[src/rtl/scp_signal_conditioner_if.sv]
// Raw request inputs and conditioned level outputs of scp_signal_conditioner.
// The master side drives the raw requests; the slave side is the conditioner.
interface scp_signal_conditioner_if;
  logic       raw_green;
  logic       raw_yellow;
  logic       raw_red;
  logic       green;
  logic       yellow;
  logic       red;
  logic [1:0] level;
  logic       changed;
  logic [2:0] stuck;

  modport master (
    output raw_green, raw_yellow, raw_red,
    input  green, yellow, red, level, changed, stuck
  );

  modport slave (
    input  raw_green, raw_yellow, raw_red,
    output green, yellow, red, level, changed, stuck
  );
endinterface

[src/rtl/scp_signal_conditioner.sv]
// Sync, debounce, priority-arbitrate and hold-time filter for three lamp inputs.
// Optional stuck-channel masking: define SCP_SIGNAL_CONDITIONER_STUCK_DETECT_EN.
module scp_signal_conditioner_chan #(
  parameter int DEBOUNCE_CYCLES = 4,
  parameter int STUCK_CYCLES    = 63
) (
  input  logic clock,
  input  logic reset,
  input  logic raw,
  output logic clean,
  output logic stuck
);
  localparam int DW = $clog2(DEBOUNCE_CYCLES + 1);
  localparam logic [DW-1:0] DB_LAST = DW'(DEBOUNCE_CYCLES - 1);

  logic [1:0]    sync_q;
  logic [DW-1:0] db_cnt;

  always_ff @(posedge clock or posedge reset) begin
    if (reset) begin
      sync_q <= '0;
      db_cnt <= '0;
      clean  <= 1'b0;
    end else begin
      sync_q <= {sync_q[0], raw};
      // Any sample agreeing with the clean level restarts the stability window.
      if (sync_q[1] == clean) begin
        db_cnt <= '0;
      end else if (db_cnt == DB_LAST) begin
        clean  <= ~clean;
        db_cnt <= '0;
      end else begin
        db_cnt <= db_cnt + 1'b1;
      end
    end
  end

`ifdef SCP_SIGNAL_CONDITIONER_STUCK_DETECT_EN
  localparam int SW = $clog2(STUCK_CYCLES + 1);
  localparam logic [SW-1:0] S_MAX = SW'(STUCK_CYCLES);

  logic [SW-1:0] stuck_cnt;

  always_ff @(posedge clock or posedge reset) begin
    if (reset)                   stuck_cnt <= '0;
    else if (!clean)             stuck_cnt <= '0;
    else if (stuck_cnt != S_MAX) stuck_cnt <= stuck_cnt + 1'b1;
  end

  // Gated by clean so the flag drops in the same cycle the level falls.
  assign stuck = clean && (stuck_cnt == S_MAX);
`else
  assign stuck = 1'b0;
`endif
endmodule

module scp_signal_conditioner #(
  parameter int DEBOUNCE_CYCLES = 4,
  parameter int HOLD_CYCLES     = 8,
  parameter int STUCK_CYCLES    = 63
) (
  input  logic                      clock,
  input  logic                      reset,
  scp_signal_conditioner_if.slave   io
);
  localparam logic [1:0] ST_NONE   = 2'd0;
  localparam logic [1:0] ST_GREEN  = 2'd1;
  localparam logic [1:0] ST_YELLOW = 2'd2;
  localparam logic [1:0] ST_RED    = 2'd3;

  localparam int HW = $clog2(HOLD_CYCLES + 1);
  localparam logic [HW-1:0] HOLD_LAST = HW'(HOLD_CYCLES - 1);

  logic [2:0]    clean;
  logic [2:0]    stuck_ch;
  logic [2:0]    masked;
  logic [1:0]    state;
  logic [1:0]    req;
  logic [1:0]    nxt;
  logic [HW-1:0] hold_cnt;
  logic          hold_ok;

  // Bit order {red, yellow, green} throughout.
  scp_signal_conditioner_chan #(
    .DEBOUNCE_CYCLES (DEBOUNCE_CYCLES),
    .STUCK_CYCLES    (STUCK_CYCLES)
  ) u_chan [2:0] (
    .clock (clock),
    .reset (reset),
    .raw   ({io.raw_red, io.raw_yellow, io.raw_green}),
    .clean (clean),
    .stuck (stuck_ch)
  );

  assign masked = clean & ~stuck_ch;

  // State encoding doubles as priority, so plain compares decide preemption.
  always_comb begin
    req = ST_NONE;
    if (masked[2])      req = ST_RED;
    else if (masked[1]) req = ST_YELLOW;
    else if (masked[0]) req = ST_GREEN;
    hold_ok = (hold_cnt >= HOLD_LAST);
    nxt = state;
    if ((req > state) || ((req < state) && hold_ok)) nxt = req;
  end

  // Outputs are registered from the next state so they land with the state.
  always_ff @(posedge clock or posedge reset) begin
    if (reset) begin
      state      <= ST_NONE;
      hold_cnt   <= '0;
      io.green   <= 1'b0;
      io.yellow  <= 1'b0;
      io.red     <= 1'b0;
      io.changed <= 1'b0;
    end else begin
      state      <= nxt;
      io.changed <= (nxt != state);
      io.green   <= (nxt == ST_GREEN);
      io.yellow  <= (nxt == ST_YELLOW);
      io.red     <= (nxt == ST_RED);
      if (nxt != state) hold_cnt <= '0;
      else if (!hold_ok) hold_cnt <= hold_cnt + 1'b1;
    end
  end

  assign io.level = state;
  assign io.stuck = stuck_ch;
endmodule

[src/flat_wrapper.sv]
// flat-port wrapper written by rule: the top's interface ports become plain ports
module scp_signal_conditioner_flat 
#(
  parameter int DEBOUNCE_CYCLES = 4,
  parameter int HOLD_CYCLES     = 8,
  parameter int STUCK_CYCLES    = 63
)
  (clock, reset, io_raw_green, io_raw_yellow, io_raw_red, io_green, io_yellow, io_red, io_level, io_changed, io_stuck);
  scp_signal_conditioner_if io_i ();
  input  logic clock;
  input  logic reset;
  input wire logic [$bits(io_i.raw_green)-1:0] io_raw_green;
  input wire logic [$bits(io_i.raw_yellow)-1:0] io_raw_yellow;
  input wire logic [$bits(io_i.raw_red)-1:0] io_raw_red;
  output wire logic [$bits(io_i.green)-1:0] io_green;
  output wire logic [$bits(io_i.yellow)-1:0] io_yellow;
  output wire logic [$bits(io_i.red)-1:0] io_red;
  output wire logic [$bits(io_i.level)-1:0] io_level;
  output wire logic [$bits(io_i.changed)-1:0] io_changed;
  output wire logic [$bits(io_i.stuck)-1:0] io_stuck;
  assign io_i.raw_green = io_raw_green;
  assign io_i.raw_yellow = io_raw_yellow;
  assign io_i.raw_red = io_raw_red;
  assign io_green = io_i.green;
  assign io_yellow = io_i.yellow;
  assign io_red = io_i.red;
  assign io_level = io_i.level;
  assign io_changed = io_i.changed;
  assign io_stuck = io_i.stuck;
  scp_signal_conditioner #(.DEBOUNCE_CYCLES(DEBOUNCE_CYCLES), .HOLD_CYCLES(HOLD_CYCLES), .STUCK_CYCLES(STUCK_CYCLES)) u_core (.clock(clock), .reset(reset), .io(io_i));
endmodule
[config.mk]
export PLATFORM = ihp-sg13g2
export DESIGN_NAME = scp_signal_conditioner_flat
export DESIGN_NICKNAME = d
export VERILOG_FILES = /design/src/rtl/scp_signal_conditioner_if.sv /design/src/rtl/scp_signal_conditioner.sv /design/src/flat_wrapper.sv
export SDC_FILE = /design/constraint.sdc
export NUM_CORES = 1
export LEC_CHECK = 0
export BUFFER_PORTS_ARGS = -buffer_cell sg13g2_buf_4
export CELL_PAD_IN_SITES_DETAIL_PLACEMENT = 0
export CELL_PAD_IN_SITES_GLOBAL_PLACEMENT = 2
export CORE_MARGIN = 20
export CORE_UTILIZATION = 43
export DETAILED_ROUTE_END_ITERATION = 12
export PLACE_DENSITY = 0.83
export SETUP_SLACK_MARGIN = 0.3
export SKIP_CTS_REPAIR_TIMING = 1
export SLEW_MARGIN = 20
export SYNTH_ARGS = -nofsm -noshare
export SYNTH_HDL_FRONTEND = slang
export SYNTH_SLANG_ARGS = --single-unit
[constraint.sdc]
create_clock -name clock -period 1.8 [get_ports clock]
set_clock_uncertainty 0.15 [all_clocks]
set_input_delay 0.18 -clock clock [delete_from_list [all_inputs] [get_ports clock]]
set_output_delay 0.18 -clock clock [all_outputs]
set_load 0.05 [all_outputs]
# Word level (Yosys, flattened, before mapping)
# Index checks and enable logic that the tools add are counted.
# Widths: inputs -> output; s select.
# classes
div	0
magnitude_cmp	3
mux	12
n_addsub	4
eq_ne	11
n_bitwise	6
n_shift	0
n_reduce_logical	5
multipliers	0
# ops
operator	n
$mux 3	6
$add 3x1->3 const B	3
$eq 3x2->1 const B	3
$mux 4	2
$mux 2	3
$not 1->1	6
$reduce_and 2->1	3
$add 4x1->4 const B	1
$eq 2x2->1 const B	2
$ge 4x3->1 const B	1
$eq 1x1->1	3
$eq 2x1->1 const B	1
$gt 2x2->1	1
$lt 2x2->1	1
$ne 2x2->1	1
$ne 2x2->1 const B	1
$logic_and 1x1->1	1
$logic_or 1x1->1	1
$mux 1	1
# totals
register_bits	28
ram_bits	0
n_memories	0
mem_bits_ro	0
out_inout_bits	9
latch_bits	0

# Longest topological paths before layout
# Gate-level depths: netlist (run 1).
# logic_depth
depth_word	9
mapped_depth	5
depth_no_buf	4

# Hierarchy
# Synthesis (run 1) repeated with hierarchy kept, for this count alone.
# unflattened
hier_cells	106
area_unflattened_um2	2113.7
# by_module_without_submodules
module	instances	area_each_um2	cells_per_inst
scp_signal_conditioner_chan	3	411.9	18
scp_signal_conditioner	1	878.1	52

# Worst setup path before layout (run 1)
# OpenSTA, ideal clock, no wires.
# synth_timing
kind	reg2reg
startpoint	register u_core.state[0], in the netlist u_core.io.level[0]
endpoint	register u_core.hold_cnt[1]
setup_slack_ns	0.615
synth_period_minus_slack_ns	1.185
path_buffers	1
setup_time_ns	0.121
stages_incl_launch_ff	6
arrival_ns	0.914
cell_sequence	dfrbpq_1 > buf_8 > nor2b_1 > a221oi_1 > nor3_1 > or3_1
# synth_between
elab_chain_cells	6
word_cells_on_any_way	8
cone_classes	2 x order compare; 2 x eq/ne; 2 x mux; 2 x reduce/logical
# synth_lines
item	line	source
start: declaration	scp_signal_conditioner.sv:77	logic [1:0] state;
start signal: assignment	scp_signal_conditioner.sv:118	state <= nxt;
$lt 2x2->1	scp_signal_conditioner.sv:105	if ((req > state) || ((req < state) && hold_ok)) nxt = req;
$logic_and 1x1->1	scp_signal_conditioner.sv:105	
$logic_or 1x1->1	scp_signal_conditioner.sv:105	
$mux 2	scp_signal_conditioner.sv:105	
$ne 2x2->1 *	scp_signal_conditioner.sv:123	if (nxt != state) hold_cnt <= '0;
$ne 2x2->1 (no source line) or $mux 4 (tied branches)	n/a	
end signal: assignment	scp_signal_conditioner.sv:124	else if (!hold_ok) hold_cnt <= hold_cnt + 1'b1;
end: declaration	scp_signal_conditioner.sv:80	logic [HW-1:0] hold_cnt;
# Every way passes the cells marked *; elsewhere a longest branch is shown, timed or not.
# A chain may end at the register's enable or synchronous reset.

# Worst setup path after layout (run 1)
# layout_timing
startpoint	register u_core.u_chan[2].clean
endpoint	register u_core.hold_cnt[1]
# layout_between
elab_chain_cells	7
word_cells_on_any_way	9
cone_classes	2 x order compare; 2 x eq/ne; 3 x mux; 2 x reduce/logical
# layout_lines
item	line	source
start: declaration	scp_signal_conditioner.sv:10	output logic clean,
start signal: assignment	scp_signal_conditioner.sv:30	clean <= ~clean;
$mux 2 *	scp_signal_conditioner.sv:100	if (masked[2]) req = ST_RED;
$lt 2x2->1	scp_signal_conditioner.sv:105	
$logic_and 1x1->1	scp_signal_conditioner.sv:105	
$logic_or 1x1->1	scp_signal_conditioner.sv:105	
$mux 2 *	scp_signal_conditioner.sv:105	
$ne 2x2->1 *	scp_signal_conditioner.sv:123	
$ne 2x2->1 (no source line) or $mux 4 (tied branches)	n/a	
# Marks and branches as above.

==> out/qor.yml, run 1 <==
grt_pass1_vias: 791
cts_max_level: 2
cts_root_buf: "buf_4"
cts_buffers: 5
fin_nets: 139
synth_sequential_area_ratio: 0.625
core_area_mm2: 0.00483
start_kind: "register"
end_kind: "register"
die_h_um: 111
fmax_mhz: 839
ant_nets: 0
io_buffers: 10
drtPass1Iterations: 4
die_w_um: 111
wl_metal3_um: 1320
synth_most_common_cell: "dfrbpq_1"
peakVddDrop_mv: 4.05
netlist_top_cells_area: "dfrbpq_1 62%, nor2_1 6.0%, xnor2_1 4.6%, nand2_1 3.0%, buf_8 2.1%"
cp.arrival_ns: 1.13
dp.cells: 124
tightest_slew_ns: 0.274
cp_max_fo: 5
max_cap_violations: 0
drv_slew: 0
cp_slowest_cell: "a221oi_1"
final_cell_area_mm2: 0.00244
gp_congestion: 0.503
wl_per_cell_um: 21.0
yosys_register_bits: 28
setup_viol: 0
area.growth.synth_to_final_pct: 11.3
reg2reg_from: "u_core.u_chan[2].clean"
crit_start: "u_core.u_chan[2].clean"
synth_top_cells_by_count: "28 x dfrbpq_1, 18 x nor2_1, 9 x nand2_1"
vias: 760
ys_types: 28
cp.required_ns: 1.73
grt_overflow_total: 0
wl_metal4_um: 57
worstPathCellList: "buf_1 > nor3_1 > a221oi_1 > nor3_1 > or3_1"
synth_area_per_cell_um2: 19.8
rsz0062_at_grt: "false"
drt-metal2-wl_um: 1390
drive_above_1_share: 0.129
rows: 18
clock_latency_ns: 0.20
cts_sinks: 28
tap_cells: 0
crit_buf_inv: 1
ios: 14
diodes: 0
grt_first_pass_wirelength_um: 4560
syn_area_mm2: 0.00220
die-area_mm2: 0.0124
crit_path_frequent_cell: "nor3_1"
crit_type: "reg -> reg"
drv_fanout: 0
p_leak_nw: 164
start_util: 0.454
drtIter0Drc: 57
status: "completed"
period_share: 0.662
drt-total-wl_um: 2770
clockBufferDepth: 2
cts_tree: "built"
holdCritStartpoint: "u_core.u_chan[2].sync_q[0]"
synth_top_cell_by_area: "dfrbpq_1"
final_core_util: 0.506
period_needed_ns: 1.19
min_path_type: "reg -> reg"
clk_pin_slew_ns: 0.05
synth-main-ff-cell: "dfrbpq_1"
cpPeakStageDelay_ns: 0.27
tns_ns: 0
grt_max_degree: 9
netlist_instances: 111
maxSlewHeadroom: 0.891
grtUsageTotal: 0.0352
fin_cells: 132
drc: 0
powerDensity_mw_per_mm2: 796
dp_hpwl_um: 2060
postPlaceCellArea_mm2: 0.00232
final_hold_viol_count: 0
yosysWarnings: 1
cp_top_family: "simple AND/OR/NAND/NOR gates"
synth_top_area_frac: 0.625
antenna_found_initial: 0
vias_per_cell: 5.76
[cells in the final DEF, fill, tap and decap left out]
cell / synthesis / routed
a21oi_1: 3 / 3
buf_4: 1 / 15
dlygate4sd3_1: 0 / 3
o21ai_1: 3 / 3
xor2_1: 1 / 1
nor2b_1: 2 / 2
mux2_1: 2 / 2
mux2_2: 1 / 1
nor3_1: 2 / 2
or3_2: 1 / 1
tielo: 1 / 3
a22oi_1: 1 / 1
and2_1: 2 / 2
dfrbpq_1: 28 / 28
buf_1: 3 / 7
inv_1: 6 / 6
and3_1: 1 / 1
nand2_1: 9 / 9
a221oi_1: 3 / 3
or3_1: 1 / 1
nand3_1: 4 / 4
nand3b_1: 1 / 1
or2_1: 1 / 1
nor4_1: 2 / 2
nor2_1: 18 / 18
a21o_1: 1 / 1
xnor2_1: 7 / 7
nand2b_1: 4 / 4
[path summary, 6_finish.rpt]
path                                              end  slack [ns]  cells after the start
setup / recovery                   u_core.hold_cnt[1]        0.61                      5
hold / removal             u_core.u_chan[2].sync_q[1]        0.04                      0
setup reg to reg                   u_core.hold_cnt[1]        0.61                      5
hold reg to reg            u_core.u_chan[2].sync_q[1]        0.04                      0
max in group asynchronous          u_core.hold_cnt[2]        1.05                      3
min in group asynchronous  u_core.u_chan[0].db_cnt[0]        0.15                      2
[metal layers]
layer | global-route usage | up-vias | part of all wire
Metal1 | - | 425 | -
Metal2 | 0.0818 | 323 | 0.50
Metal3 | 0.0614 | 12 | 0.48
Metal4 | 0 | 0 | 0.021
Metal5 | 0 | - | 0
[final cells by class]
| cell class | count | area, um^2 |
|---|---|---|
| Sequential cell | 28 | 1370 |
| Fill cell | 267 | 2390 |
| Timing Repair Buffer | 20 | 245 |
| Clock buffer | 5 | 72.6 |
| Multi-Input combinational cell | 70 | 700 |
| Tie cell | 3 | 21.8 |
| Inverter | 6 | 32.7 |
[state kept, by name (all words and copies together), names as in the netlist]
| register | flops |
|---|---|
| u_core.io.level | 2 |
| u_core.u_chan.sync_q | 6 |
| u_core.io.yellow | 1 |
| u_core.io.changed | 1 |
| u_core.u_chan.db_cnt | 9 |
| u_core.io.green | 1 |
| u_core.io.red | 1 |
| u_core.u_chan.clean | 3 |
| u_core.hold_cnt | 4 |
[kinds of logic (layout without fill, tap and decap cells)]
kind of cell	count (synthesis)	after routing	synth area share
AND/OR/NAND/NOR	48	48	0.185
buffers and inverters	12	31	0.0529
flip-flops	28	28	0.625
other	1	3	0.00331
multiplexers	3	3	0.0256
AO/OA/AOI/OAI	11	11	0.0554
XOR/XNOR	8	8	0.0529
[per-stage QoR]
step / hold slack, ns / setup WS (ns) / power (mW)
6_report: 0.0403 / 0.608 / 1.95
5_1_grt: 0.0484 / 0.530 / 2.06
4_1_cts: -0.0867 / 0.624 / 1.96
2_1_floorplan: 0.0336 / 0.615 / 1.64
3_5_place_dp: 0.0342 / 0.655 / 1.73
3_3_place_gp: 0.0344 / 0.676 / 1.73
[power by group]
group | switching (mW) | internal [mW]
logic | 0.284 | 0.256
registers | 0.105 | 1.08
clock network | 0.121 | 0.103
Power figures use the tool's default switching activity.
==> inputs of run 2 (changes only) <==
CORE_UTILIZATION = 36   (was 43)
PLACE_DENSITY = 0.74   (was 0.83)
clock period = 1 ns   (was 1.8 ns; I/O delays follow)
==> run 2 against run 1 <==
Critical endpoint unchanged. Sequential share of layout area decreased by 6.9 points. Final cell count increased by 18%. Die area increased by 12%. Fmax increased by 13%. Non-clock buffer count increased by 21. Largest cell class unchanged. Worst setup slack got worse by 0.66 ns. Critical path depth unchanged. The run now ends with setup timing unresolved. Global-route usage decreased by 0.24 points. Highest routed layer unchanged. Register-to-register slack got worse by 0.66 ns. Total power increased by 110%.
==> out/qor.yml, run 2 (synthesis gave the netlist of run 1 again) <==
ios: 14
vias: 859
drv_slew: 0
final_hold_viol_count: 0
cts_tree: "built"
rrSetupSlack_ns: -0.06
maxSlewHeadroom: 0.932
grt_first_pass_wirelength_um: 4980
max_cap_violations: 0
violations: "setup timing"
cpPeakStageDelay_ns: 0.22
die_w_um: 118
layout_common_cells: "20 x buf_1, 15 x dfrbpq_1, 14 x nor2_1"
crit_start: "u_core.io.level[0]"
cp_slowest_cell: "dfrbpq_2"
rsz0062_at_grt: "true"
setup_ws_ns: -0.0568
wl_metal3_um: 1450
crit_type: "reg -> reg"
drc: 0
period_share: 1.06
final_common_cell: "buf_1"
power_mw: 4.13
drive_above_1_share: 0.359
dp.cells: 133
max_flop_register: "u_core.u_chan.db_cnt"
grtUsageTotal: 0.0327
setup_viol: 4
cp_max_fo: 4
vias_per_cell: 5.51
tns_ns: -0.114
cp.required_ns: 0.94
p_leak_nw: 191
period_needed_ns: 1.06
area.growth.synth_to_final_pct: 29.2
min_path_type: "in -> async"
core_area_mm2: 0.00558
cp_top_family: "flip-flops"
fmax_mhz: 946
antenna_found_initial: 0
die-area_mm2: 0.0139
drt-total-wl_um: 3260
ff2ff_path_depth: 5
grt_overflow_total: 0
fin_cells: 156
cp.arrival_ns: 0.99
grt_pass1_vias: 848
cts_root_buf: "buf_4"
postPlaceCellArea_mm2: 0.00243
powerDensity_mw_per_mm2: 1460
status: "complete, but fails checks"
diodes: 0
wl_per_cell_um: 20.9
drv_fanout: 0
rows: 19
io_buffers: 10
gp_congestion: 0.504
reg.largest.list: "u_core.u_chan.db_cnt: 9 flops, u_core.u_chan.sync_q: 6 flops, u_core.hold_cnt: 4 flops"
ant_nets: 0
cts_max_level: 2
worstPathCellList: "xnor2_1 > a221oi_1 > buf_2 > nor3_1 > or3_1"
r2r-end: "u_core.hold_cnt[1]"
peakVddDrop_mv: 9.11
crit_buf_inv: 1
wl_metal4_um: 31
reg2reg_from: "u_core.io.level[0]"
clk_pin_slew_ns: 0.05
fin_nets: 160
end_kind: "register"
clockBufferDepth: 2
start_kind: "register"
tap_cells: 0
die_h_um: 118
tightest_slew_ns: 0.170
drtPass1Iterations: 4
cts_buffers: 5
cts_sinks: 28
drtIter0Drc: 43
path_depth: 5
final_cell_area_mm2: 0.00284
grt_max_degree: 9
start_util: 0.393
dp_hpwl_um: 2160
clock_latency_ns: 0.19
drt-metal2-wl_um: 1780
largest_reg_flops: 9
## run 2: power breakdown
group / internal, mW / total (mW) / switching [mW]
clock network: 0.219 / 0.449 / 0.231
registers: 1.98 / 2.16 / 0.175
logic: 0.837 / 1.53 / 0.691
total: 3.04 / 4.13 / 1.10
## run 2: worst max-delay path by stage
| stage | end |
|---|---|
| 6_report | u_core.hold_cnt[1] |
| 5_1_grt | u_core.hold_cnt[1] |
| 4_1_cts | u_core.hold_cnt[1] |
| 3_5_place_dp | u_core.hold_cnt[1] |
| 3_3_place_gp | u_core.io.level[0] |
| 2_1_floorplan | u_core.hold_cnt[1] |
## run 2: per-layer routing
metal   global-route usage  part of all wire  up-vias
Metal2              0.0734              0.55      382
Metal1                   -                 -      471
Metal5                   0                 0        -
Metal3              0.0591              0.44        6
Metal4                   0            0.0095        0
## run 2: layout make-up
cell class	count	area, um^2
multi-input combinational	70	753
clock buffer	8	94.3
fill	318	2750
sequential	28	1400
tie	3	21.8
inverter	6	34.5
timing repair buffer	41	537
## run 2: worst register-to-register path, stage delays in order (launching register included)
cell,delay (ns)
dfrbpq_2,0.22
xnor2_1,0.11
a221oi_1,0.18
buf_2,0.13
nor3_1,0.04
or3_1,0.12
## run 2: per-stage QoR
| step | util | hold WS (ns) | setup WS, ns |
|---|---|---|---|
| after floorplan | - | -0.0178 | -0.0949 |
| after global placement | 0.436 | 0.0356 | 0.00614 |
| after detailed placement | 0.436 | 0.0342 | -0.0183 |
| after CTS | 0.453 | -0.170 | -0.0298 |
| after global routing | 0.508 | 0.0192 | -0.103 |
| final | 0.508 | 0.0176 | -0.0568 |
